$ cat src/rtl/wb_arbiter.sv
// Write-back arbiter: merges single-cycle ALU results with FIFO-buffered load results into
// one registered register-bank write per cycle. Optional R0_DISCARD_EN drops writes to r0.
module wb_arbiter #(
   parameter int DEPTH      = 4,
   parameter int STARVE_MAX = 3
) (
   input  logic        clk,
   input  logic        reset,
   input  logic        alu_valid,
   input  logic [3:0]  alu_dest,
   input  logic [15:0] alu_data,
   output logic        alu_ready,
   input  logic        mem_valid,
   input  logic [3:0]  mem_dest,
   input  logic [15:0] mem_data,
   output logic        mem_ready,
   output logic [15:0] regEnable,
   output logic [15:0] ALUBus,
   output logic [15:0] mem_pending
);

   localparam int AW = (DEPTH > 1) ? $clog2(DEPTH) : 1;
   localparam int CW = AW + 1;

   logic [3:0]    dest_q [DEPTH];
   logic [15:0]   data_q [DEPTH];
   logic [AW-1:0] rd_q, wr_q;
   logic [CW-1:0] count_q, count_d;
   logic [3:0]    starve_q, starve_d;
   logic [15:0]   reg_en_q, reg_en_d;
   logic [15:0]   bus_q, bus_d;

   logic          empty, force_pop, alu_fire, alu_wr, push, pop;
   logic          alu_drop, mem_drop;
   logic          sel_valid;
   logic [3:0]    sel_dest;
   logic [15:0]   sel_data;

`ifdef R0_DISCARD_EN
   assign alu_drop = (alu_dest == 4'd0);
   assign mem_drop = (mem_dest == 4'd0);
`else
   assign alu_drop = 1'b0;
   assign mem_drop = 1'b0;
`endif

   assign empty     = (count_q == '0);
   assign force_pop = !empty && (starve_q == 4'(STARVE_MAX));
   assign alu_ready = !reset && !force_pop;
   // Ready depends only on registered count, so a same-cycle pop never opens a full FIFO.
   assign mem_ready = !reset && (count_q < CW'(DEPTH));
   assign alu_fire  = alu_valid && alu_ready;
   assign alu_wr    = alu_fire && !alu_drop;
   assign push      = mem_valid && mem_ready && !mem_drop;
   assign pop       = !empty && (force_pop || !alu_valid);

   always_comb begin
      sel_valid = 1'b0;
      sel_dest  = alu_dest;
      sel_data  = alu_data;
      if (pop) begin
         sel_valid = 1'b1;
         sel_dest  = dest_q[rd_q];
         sel_data  = data_q[rd_q];
      end else if (alu_wr) begin
         sel_valid = 1'b1;
      end
   end

   always_comb begin
      count_d = count_q + CW'(push) - CW'(pop);
      if (pop || empty)
         starve_d = 4'd0;
      else if (alu_wr && (starve_q != 4'(STARVE_MAX)))
         starve_d = starve_q + 4'd1;
      else
         starve_d = starve_q;
      reg_en_d = sel_valid ? (16'h0001 << sel_dest) : 16'h0000;
      bus_d    = sel_valid ? sel_data : bus_q;
   end

   always_comb begin
      mem_pending = '0;
      for (int i = 0; i < DEPTH; i++)
         if (CW'(i) < count_q)
            mem_pending[dest_q[rd_q + AW'(i)]] = 1'b1;
   end

   always_ff @(posedge clk) begin
      if (reset) begin
         rd_q     <= '0;
         wr_q     <= '0;
         count_q  <= '0;
         starve_q <= 4'd0;
         reg_en_q <= 16'h0000;
         bus_q    <= 16'h0000;
      end else begin
         rd_q     <= rd_q + AW'(pop);
         wr_q     <= wr_q + AW'(push);
         count_q  <= count_d;
         starve_q <= starve_d;
         reg_en_q <= reg_en_d;
         bus_q    <= bus_d;
      end
   end

   // Entry storage needs no reset: only entries below count are ever read.
   always_ff @(posedge clk) begin
      if (push) begin
         dest_q[wr_q] <= mem_dest;
         data_q[wr_q] <= mem_data;
      end
   end

   assign regEnable = reg_en_q;
   assign ALUBus    = bus_q;

endmodule
$ cat config.mk
export PLATFORM = asap7
export DESIGN_NAME = wb_arbiter
export DESIGN_NICKNAME = d
export VERILOG_FILES = /design/src/rtl/wb_arbiter.sv
export SDC_FILE = /design/constraint.sdc
export NUM_CORES = 1
export LEC_CHECK = 0
export BUFFER_PORTS_ARGS = -buffer_cell BUFx4_ASAP7_75t_R
export CAP_MARGIN = 20
export CELL_PAD_IN_SITES_DETAIL_PLACEMENT = 0
export CELL_PAD_IN_SITES_GLOBAL_PLACEMENT = 1
export CORE_ASPECT_RATIO = 1.2
export CORE_UTILIZATION = 45
export CORNER = TC
export CTS_CLUSTER_DIAMETER = 50
export CTS_CLUSTER_SIZE = 8
export DETAILED_ROUTE_END_ITERATION = 8
export GPL_ROUTABILITY_DRIVEN = 0
export PLACE_DENSITY_LB_ADDON = 0.15
export SKIP_LAST_GASP = 1
export SYNTH_ARGS = -nofsm -noshare
export SYNTH_HDL_FRONTEND = slang
export SYNTH_SLANG_ARGS = --single-unit
$ cat constraint.sdc
# times in ps, capacitances in fF
create_clock -name clk -period 530 [get_ports clk]
set_input_delay 106 -clock clk [delete_from_list [all_inputs] [get_ports clk]]
set_output_delay 106 -clock clk [all_outputs]
set_load 3 [all_outputs]
==> Word-level counts from Yosys, hierarchy flattened <==
Memories as Yosys holds them, arrays and structs flattened. A register that Yosys moved wholly into a read port is not among the register bits.
Index checks and enable logic that the tools add are counted.
W data, S select, Z words.
{ "word_totals": {"ramBits": 80, "in_bits": 44, "elab_cells": 76, "ff_bits": 43, "memories": 2} }
{ "op_classes": {"n_lt_le_gt_ge": 13, "add_sub_neg": 8, "reduce_logical": 20, "n_bitwise": 4, "shifts": 1, "mux": 20, "eq_ne": 2} }
{ "memory_table": {"columns": ["name", "depth", "width", "rd", "rd_ports_with_merged_regs", "write_ports", "line_no", "rtl"], "rows": [
  ["data_q", 4, 16, 1, 1, 1, "26", "logic [15:0] data_q [DEPTH];"],
  ["dest_q", 4, 4, 4, 1, 1, "25", "logic [3:0] dest_q [DEPTH];"]
]} }
{ "ops": {"columns": ["op", "count"], "rows": [
  ["$mux W16", 5],
  ["$or A16 B16 Y16", 3],
  ["$lt A4 B5 Y1 const B", 4],
  ["$demux W1 S4", 4],
  ["$ge A4 B1 Y1 const B", 4],
  ["$shl A1 B4 Y16 const A", 1],
  ["$logic_and A1 B1 Y1", 11],
  ["$mux W1", 8],
  ["$lt A1 B3 Y1 const A", 2],
  ["$lt A2 B3 Y1 const A", 2],
  ["$add A2 B1 Y2", 2],
  ["$add A2 B2 Y2 const B", 2],
  ["$add A4 B1 Y4 const B", 1],
  ["$eq A4 B2 Y1 const B", 1],
  ["$logic_not A1 Y1", 4],
  ["$mux W2", 2],
  ["$mux W4", 1],
  ["$ne A4 B2 Y1 const B", 1],
  ["$reduce_or A2 Y1", 2],
  ["$add A3 B1 Y3", 1],
  ["$logic_not A3 Y1", 1],
  ["$lt A3 B3 Y1 const B", 1],
  ["$sub A3 B1 Y3", 1],
  ["$add A2 B1 Y2 const B", 1],
  ["2 further kinds", 3]
]} }

==> Logic depth before layout (Yosys ltp) <==
Gate-level depths: netlist of the first run.
An unclocked memory read counts as a cell.
{ "depth": {"depth_word": 12, "mapped_depth": 9, "depth_no_buf": 7} }

==> Worst setup path before layout of the first run <==
OpenSTA, ideal clock, no wires.
{ "synth_path": {"path_kind": "flip-flop to output port", "startpoint": "register rd_q[1]", "endpoint": "output port mem_pending[10]", "arrival_ps": 274.7, "path_buffers": 1, "t_required_ps": 424.0, "setup_slack_ps": 149.3, "path_stages_with_launch": 7, "cell_sequence": "DFFHQNx1 > INVx3 > BUFx4f > AOI211x1 > OA211x2 > AO33x2 > AO221x1"} }
{ "synth_between": {"elab_chain_len": 12, "elab_cells_between_ends": 25, "classes_between": "add/sub (3); order compare (6); mux (9); bitwise (3); reduce/logical (3); memory (1)"} }
{ "synth_rtl": {"columns": ["item", "line_no", "rtl"], "rows": [
  ["start: declaration", "27", "logic [AW-1:0] rd_q, wr_q;"],
  ["start signal: assignment", "98", "rd_q <= rd_q + AW'(pop);"],
  ["$add A2 B1 Y2", "86", "mem_pending[dest_q[rd_q + AW'(i)]] = 1'b1;"],
  ["$mem_v2 Z4 W4 *", null, null],
  ["$lt A4 B5 Y1 (implied by the code) / $ge A4 B1 Y1 (equally long branches)", "86", null],
  ["$logic_and A1 B1 Y1 (implied by the code)", "86", null],
  ["$mux W1 (implied by the code)", "86", null],
  ["$demux W1 S4", "86", null],
  ["$or A16 B16 Y16 (no source line)", null, null],
  ["$mux W16", "85", "if (CW'(i) < count_q)"],
  ["$or A16 B16 Y16 (no source line)", null, null],
  ["$mux W16", "85", null],
  ["$or A16 B16 Y16 (no source line)", null, null],
  ["$mux W16 *", "85", null],
  ["end: declaration", "19", "output logic [15:0] mem_pending"]
]} }
Every way passes the cells marked *; elsewhere a longest branch is shown, timed or not.

==> Worst setup path after layout of the first run <==
{ "layout_path": {"startpoint": "register rd_q[1]", "endpoint": "output port mem_pending[3]"} }
The elaborated chain is that of the path after synthesis.

==> results.md, run 1 <==
- Status: completed
- Most frequent cells in the layout: DFFHQNx1, BUFx4, NAND2x1, INVx1, OA211x2
- Post-DR vias/cell: between 7 and 8
- Yosys Warn Count: 1
- Sw Share: 0.360
- Setup slack at placement: 55.1 ps
- Clock Sinks: 123
- Core area: between 200 and 250 um2
- Largest net degree at the start of global routing: 53
- Slew headroom: 0.569
- Pre-antenna DRT Iters: 4
- Filler cell count: 1168
- Mapped cell area: 103 um2
- Main synth FF type: DFFHQNx1
- Register area share after synthesis: 0.349
- Initial cell density of the core: 0.455
- Post-layout nets: 929
- CTS tree: built
- Cell Int Power: about 1.0 mW
- M4 wire len: 162 um
- Cell variety after synth: 42
- Mapped Nets: 850
- Number of synthesized register bits: around 120
- Pleak: roughly 110 nW
- Power Dens Cells: around 13000 mW/mm2
- Worst clock skew: 5.16 ps
- Remaining Overflow, GRT: 0
- Clock share of power: 0.204
- Share of layout cells above drive strength 1: 0.411
- Post-Route WL: roughly 2.2 mm
- Setup TNS: 0 ps
- M2 Wirelength: around 800 um
- Ant. Diodes: 0
- Syn avg cell area: between 0.1 and 0.15 um2
- Total GRT Usage: 0.0899
- Worst EP required: about 420 ps
- Logic pwr share: 0.470
- I/O Pins: 94
- Critical-path maximum fanout: 13
- Worst setup margin: between 5 and 6 ps
- Number of global-route vias before repair: about 7000
- Max VDD drop: roughly 3.6 mV
- Max Root-Sink Buffers: 2
- First-pass GRT wire length: about 3.4 mm
- Iteration-0 DRC Markers: about 260
- Ys async rst share: 0
- CP arrival: between 400 and 500 ps
- DR vias: approximately 7500
- Area Overhead vs Synth: 17.6%
- Final Critical Period: roughly 520 ps
- Clock Root Buffer: BUFx4
- CP Capture Type: output pin
- H-Tree Depth: 4
- Sequential power share: 0.326
- Post-Syn Instances: just over 800
- Slew Limit Fails: 0
- Achievable frequency: 1910 MHz
- Final Hold Viols: 0
- Setup violators final: 0
- Port bufs: 93
- Clock transition at the registers of the reported paths: roughly 15 ps
- Die X-Extent: 15.8 um
- Switch Pwr: roughly 570 uW
- WL/cell: 2.17 um
- Antenna Violating Nets Remaining: 0
- Hold WC Path Type: input port to flip-flop
- DP Area: ~110 um2
- Final Cycle Share: 0.990
- Final Cell Area: between 100 and 150 um2
- Die ar.: a little under 300 um2
- Commonest non-fill, non-tap cell in the layout: DFFHQNx1
- Worst Tran Pin Value: 138 ps
- Placement row count: between 60 and 70
- RSZ-0062 raised after global routing: yes
- # Max-Cap Violations: 0
- Hold Slack: between 50 and 60 ps
- Hold Buf Count CTS: 0
- CTS Buf Count: 17
- Critical path type: flip-flop to output pin
- CP startpoint kind: flip-flop
- Drc violations: 0
- Die Ht: between 15 and 20 um
- WL M3: ~1.2 mm
- Skew-Pair Late Insertion Delay: approximately 82 ps
- DP HPWL: between 1.5 and 2 mm
-- registers in the layout, summed over array words and instances (netlist names) --
signal	count
ALUBus	16
count_q	3
data_q	64
dest_q	16
rd_q	2
regEnable	16
starve_q	4
wr_q	2
-- through the flow --
step           cells  utilization  power, mW
6_report        1019        0.535       1.59
5_1_grt         1019        0.535       1.64
4_1_cts         1008        0.526       1.57
3_5_place_dp     974        0.497       1.24
3_3_place_gp     974        0.497       1.24
2_1_floorplan    805            -       1.13
-- synth_stat cells (5+ instances only) --
cell type    n  share of area
OR3x1       23          0.020
AOI21x1      5         0.0057
OR4x1        5         0.0050
AND3x1      24          0.020
AND2x2      51          0.043
NAND2x1     89          0.076
AO221x1     16          0.023
DFFHQNx1   123           0.35
BUFx3       15          0.013
OAI21x1      6         0.0068
AND4x1       6         0.0060
AO32x1       9          0.010
NOR2x1      53          0.045
OA211x2     71          0.081
INVx1       82          0.035
AO21x1      63          0.054
AO211x2     25          0.057
BUFx2       37          0.026
AOI211x1    11          0.019
OA21x2      48          0.048
-- cell type report --
| type | count | area (um2) | area share |
|---|---|---|---|
| Inverter | 85 | 3.85 | 0.0319 |
| Timing Repair Buffer | 115 | 12.9 | 0.107 |
| Clock buffer | 22 | 4.87 | 0.0403 |
| Timing Repair inverter | 1 | 0.0875 | 0.000724 |
| Multi-Input combinational cell | 541 | 58.6 | 0.485 |
| Clock inverter | 10 | 1.08 | 0.00893 |
| Tap cell | 122 | 3.56 | 0.0294 |
| Sequential cell | 123 | 35.9 | 0.297 |
-- power by group through the flow --
| stage | clock, mW | sequential, mW | combinational (mW) |
|---|---|---|---|
| 3_5_place_dp | 0 | 0.526 | 0.718 |
| 3_3_place_gp | 0 | 0.524 | 0.713 |
| 5_1_grt | 0.337 | 0.523 | 0.777 |
| 2_1_floorplan | 0 | 0.510 | 0.621 |
| 4_1_cts | 0.327 | 0.517 | 0.724 |
| 6_report | 0.324 | 0.517 | 0.746 |
-- kinds of logic after synthesis --
group	Yosys count	share of synthesized area
flops	123	0.349
fa+ha+maj	2	0.00326
buf+inv	141	0.0811
simple gates	266	0.235
xor+xnor	6	0.00936
compound gates	267	0.323
-- routing by layer --
metal  share of wire  vias up  GRT usage
M6                 0        0          0
M4             0.073      107     0.0228
M7                 0        -          0
M1                 -     2978          -
M2              0.36     3990      0.183
M5             0.042        0     0.0313
M3              0.53      417      0.198
-- worst max-delay path, cell delays in order, from the launching register on --
cell and delay, ps:
DFFHQNx3 70, BUFx3 32, BUFx16f 26, NAND2x1 10, OA211x2 45, OR4x1 52
OA33x2 48, NAND3x2 19, BUFx4 29
-- path summary, 6_finish.rpt --
check | startpoint | to | slack (ps) | depth (start not counted)
max | rd_q[1] | mem_pending[3] | 5 | 8
min | reset | count_q[2] | 50 | 2
max reg2reg | count_q[2] | data_q[2][8] | 181 | 6
min reg2reg | data_q[3][4] | data_q[3][4] | 66 | 2
-- timing repair --
| item | CTS | global route |
|---|---|---|
| pin swaps | 0 | 4 |
| endpoints found under the hold margin | 0 | 0 |
| setup buffers | 1 | 7 |
| gates cloned | 1 | 4 |
| endpoints found under the setup margin | 16 | 10 |
| resized for setup | 7 | 7 |
Note: power is estimated with default switching activity, not from simulation.
==> run 2: changes to the inputs <==
- CORE_UTILIZATION: 45 -> 28
==> run 2 against run 1 <==
Clock power shrank 13%. Non-clock buffer count down 4. Maximum frequency up 0.87%. Register-to-register slack got worse by 3 ps. Global-route usage down 2.3 points. First-iteration DRC count is 48% lower. Die area increased by 53%. Clock skew up 0.47 ps. Routed wire length up 11%. Cell count rose by 2.4%.
==> results.md, run 2 (synthesis gave the netlist of run 1 again) <==
- Status: completed
- Final Cycle Share: 0.981
- Slowest stage delay, CP: 64 ps
- Die X-Extent: a little under 20 um
- CP startpoint kind: flip-flop
- DP HPWL: ~1.8 mm
- CP delay by family, top: compound AO/OA/AOI/OAI gates
- Setup crit start: rd_q[0]
- Pleak: around 110 nW
- Cell Int Power: 982 uW
- CP arrival: between 400 and 500 ps
- Cells on Worst Hold Path: 2
- Critical path type: flip-flop to output pin
- Hold path startpoint: reset
- # Max-Cap Violations: 0
- Remaining Overflow, GRT: 0
- Initial cell density of the core: 0.283
- Core area: 363 um2
- Logic pwr share: 0.481
- I/O Pins: between 90 and 100
- Worst R2R Setup Slack: roughly 180 ps
- Ant. Diodes: 0
- Slew Limit Fails: 0
- Total GRT Usage: 0.0671
- Power Dens Cells: roughly 13000 mW/mm2
- Commonest non-fill, non-tap cell in the layout: DFFHQNx1
- CTS tree: built
- WP buf/inv: 2
- Post-layout nets: 924
- Worst EP required: 424 ps
- Antenna Violating Nets Remaining: 0
- Share of layout cells above drive strength 1: 0.407
- Switch Pwr: ~550 uW
- CTS Buf Count: 17
- Placement row count: 77
- Most frequent cells in the layout: DFFHQNx1, BUFx4, NAND2x1, INVx1, OA211x2
- Reg2reg path depth: 7
- Setup violators final: 0
- Pre-antenna DRT Iters: 3
- Skew-Pair Late Insertion Delay: approximately 84 ps
- DP Area: ~110 um2
- Reg-to-reg endpoint: data_q[3][5]
- Hold EP: count_q[2]
- Hold Buf Count CTS: 0
- Max Root-Sink Buffers: 2
- WL/cell: ~2.4 um
- Worst setup margin: between 9 and 10 ps
- Die Ht: around 23 um
- Sw Share: 0.361
- Worst Tran Pin Value: between 150 and 200 ps
- Drc violations: 0
- Area of the multi-input gates: just under 60 um2
- Critical-path maximum fanout: 41
- Most flops, register: data_q
- Hold WC Path Type: input port to flip-flop
- Clock transition at the registers of the reported paths: ~14 ps
- H-Tree Depth: 4
- Filler cell count: between 1500 and 2000
- Die ar.: 448 um2
- Reg2reg start: count_q[2]
- Design Power: 1.54 mW
- Setup slack at placement: roughly 63 ps
- Clock Sinks: around 120
- Register area: around 36 um2
- Number of global-route vias before repair: between 6000 and 7000
- Max VDD drop: 2.99 mV
- Clock Root Buffer: BUFx4
- Area Overhead vs Synth: 15.6%
- Post-Route WL: between 2 and 2.5 mm
- Largest register FFs: 64
- Port bufs: 93
- RSZ-0062 raised after global routing: yes
- DR vias: roughly 7300
- Hold Slack: around 46 ps
- Setup TNS: 0 ps
- First-pass GRT wire length: about 3.7 mm
- Sequential power share: 0.336
- Post-DR vias/cell: 7.05
- Iteration-0 DRC Markers: between 100 and 150
- Achievable frequency: around 1900 MHz
- Final Hold Viols: 0
- Final Critical Period: roughly 520 ps
- Largest net degree at the start of global routing: 65
- Crit-path slowest cell: OA211x2
- Final Cell Area: around 120 um2
- Clock share of power: 0.184
- CP Capture Type: output pin
- Worst clock skew: about 5.6 ps
- Slew headroom: 0.398
- Crit path cell chain: BUFx5 > OA211x2 > OR4x1 > OA33x2 > NAND3x2 > BUFx4
[run 2: cell types whose count changed in the layout (fill, tap and decap cells not counted), moves of 2 or more]
cell     delta
BUFx2       +6
INVx3       -6
BUFx10      +4
BUFx16f     -4
BUFx24      -4
BUFx3       +3
BUFx4f      -2
BUFx6f      -2
[run 2: per-stage QoR]
| step | util | std cells |
|---|---|---|
| floorplan | - | 805 |
| global placement | 0.313 | 1012 |
| detailed placement | 0.313 | 1012 |
| CTS | 0.327 | 1043 |
| global route | 0.328 | 1043 |
| finish | 0.328 | 1043 |
[run 2: worst max path at each step]
stage	to	cells after the start
final	mem_pending[3]	6
after global routing	mem_pending[3]	6
after CTS	mem_pending[2]	7
after detailed placement	mem_pending[3]	6
after global placement	mem_pending[3]	6
after floorplan	mem_pending[10]	6
[run 2: power by group through the flow]
stage          Clock, mW  Combinational, mW  Sequential, mW
3_5_place_dp           0              0.739           0.525
6_report           0.282              0.738           0.516
3_3_place_gp           0              0.740           0.526
2_1_floorplan          0              0.621           0.510
4_1_cts            0.289              0.742           0.517
5_1_grt            0.298              0.778           0.522
[run 2: worst register-to-register path: stages, from the launching register on]
cell and delay (ps):
DFFHQNx1 62, BUFx3 35, INVx2 18, OR3x1 43
OR3x1 79, BUFx3 56, NAND2x1 22, OA21x2 23
[run 2: what timing repair did]
action	4_1_cts	5_1_grt
endpoints found under the setup margin	16	4
resized for setup	4	3
hold endpoints to repair	0	0
pin swaps	0	1
setup buffers	2	0
[run 2: routing by layer]
layer,wire [um],GRT usage
M2,1090,0.154
M7,0,0
M4,121,0.0185
M5,65,0.0199
M6,0,0
M3,1190,0.134
[run 2: layout make-up]
class                   instances  area share
flip-flops and latches        123       0.302
multi-input cells             541       0.493
repair buffers                111      0.0948
well taps                     154      0.0378
clock buffers                  29      0.0405
inverters                      85      0.0321
==> run 3: changes to the inputs <==
- ABC_CLOCK_PERIOD_IN_PS: default -> 555
- SKIP_LAST_GASP: 1 -> default
- clock period: 530 -> 555 ps (I/O delays scaled with it)
==> run 3 against run 2 <==
Cell area is 0.29% lower. Clock power shrank 3%. Combinational power fell by 5.4%. Global-route usage increased by 0.094 points. Power is 4.6% lower. Largest cell class unchanged. Non-clock buffer count down 3.
==> results.md, run 3 (synthesis gave the netlist of run 1 again) <==
- Status: completed
- Max Root-Sink Buffers: 2
- Post-Route WL: about 2.5 mm
- Hold Buf Count CTS: 0
- Antenna Violating Nets Remaining: 0
- Crit-path slowest cell: DFFHQNx3
- CTS tree: built
- Worst clock skew: approximately 5.8 ps
- Final Critical Period: 542 ps
- DP HPWL: 1.82 mm
- Filler cell count: roughly 1800
- Die ar.: 448 um2
- CP arrival: approximately 430 ps
- Commonest non-fill, non-tap cell in the layout: DFFHQNx1
- Power Dens Cells: roughly 12000 mW/mm2
- I/O Pins: 94
- Slew headroom: 0.392
- Ant. Diodes: 0
- Area Overhead vs Synth: 15.3%
- Clock Sinks: about 120
- Die X-Extent: 19.5 um
- Critical-path maximum fanout: 40
- Total GRT Usage: 0.0680
- First-pass GRT wire length: 3.79 mm
- CP delay by family, top: compound AO/OA/AOI/OAI gates
- Worst R2R Setup Slack: approximately 190 ps
- # Max-Cap Violations: 0
- Crit path cell chain: BUFx5 > AND2x2 > AO211x2 > OA211x2 > AO32x1 > AO221x1 > BUFx4
- Skew-Pair Late Insertion Delay: ~84 ps
- Achievable frequency: roughly 1800 MHz
- Final Cycle Share: 0.977
- CTS Buf Count: 17
- Slew Limit Fails: 0
- Setup TNS: 0 ps
- Reg2reg start: rd_q[1]
- Placement row count: 77
- Hold path startpoint: reset
- DR vias: between 7000 and 8000
- CP Capture Type: output pin
- Remaining Overflow, GRT: 0
- Most frequent cells in the layout: DFFHQNx1, BUFx4, NAND2x1, INVx1, OA211x2
- H-Tree Depth: 4
- Worst Tran Pin Value: a little under 200 ps
- Register area: roughly 36 um2
- Setup violators final: 0
- Util after Layout: 0.327
- Number of global-route vias before repair: 6801
- Final Hold Viols: 0
- Core area: ~360 um2
- Initial cell density of the core: 0.283
- Clock Root Buffer: BUFx4
- RSZ-0062 raised after global routing: yes
- Critical path type: flip-flop to output pin
- Most flops, register: data_q
- Die Ht: 23.0 um
- Worst EP required: 444 ps
- Largest net degree at the start of global routing: 65
- Hold Slack: slightly above 50 ps
- Iteration-0 DRC Markers: ~200
- Drc violations: 0
- Post-DR vias/cell: about 7
- Share of layout cells above drive strength 1: 0.406
- Hold WC Path Type: input port to flip-flop
- Post-layout nets: between 900 and 1000
- WP buf/inv: 2
- CP startpoint kind: flip-flop
- Setup crit start: rd_q[1]
- Port bufs: 93
- WL/cell: approximately 2.4 um
- Pleak: 104 nW
- Max VDD drop: roughly 2.5 mV
- Area of the multi-input gates: 58.6 um2
- Largest register FFs: 64
- Pre-antenna DRT Iters: 4
- Slowest stage delay, CP: ~74 ps
- Clock transition at the registers of the reported paths: between 10 and 15 ps
[run 3: area by class of cell]
class / count / area share
Sequential cell: 123 / 0.303
Clock inverter: 4 / 0.00271
Inverter: 85 / 0.0321
Multi-Input combinational cell: 541 / 0.494
Timing Repair Buffer: 108 / 0.0914
Clock buffer: 26 / 0.0388
Tap cell: 154 / 0.0379
[run 3: repair_timing]
action,in CTS,in global routing
setup buffers,0,0
gates resized for setup,0,5
setup endpoints to repair,0,6
[run 3: per-layer routing]
layer | GRT usage | wire length (um) | share of wire
M2 | 0.153 | 1080 | 0.44
M3 | 0.135 | 1180 | 0.47
M4 | 0.0202 | 126 | 0.051
M5 | 0.0243 | 97 | 0.039
M6 | 0 | 0 | 0
M7 | 0 | 0 | 0
[run 3: final timing paths]
| check | cells after the start | end |
|---|---|---|
| worst max register to register | 6 | ALUBus[2] |
| worst max-delay path | 7 | mem_pending[2] |
| worst min register to register | 2 | data_q[3][9] |
| worst min-delay path | 2 | count_q[2] |
[run 3: power by group]
| group | leakage (nW) | total (mW) | switching (mW) | internal (mW) |
|---|---|---|---|---|
| clock network | 6.99 | 0.273 | 0.106 | 0.168 |
| logic | 69.4 | 0.698 | 0.353 | 0.345 |
| registers | 27.7 | 0.494 | 0.0774 | 0.417 |
[run 3: metrics by stage]
step | area [um2] | setup slack, ps | instances | power, mW
after global placement | 114 | 97.3 | 1011 | 1.21
after floorplan | 103 | 169 | 805 | 1.08
final | 119 | 12.6 | 1041 | 1.47
after global routing | 119 | -0.512 | 1041 | 1.53
after CTS | 118 | 3.83 | 1041 | 1.48
after detailed placement | 114 | 96.6 | 1011 | 1.20
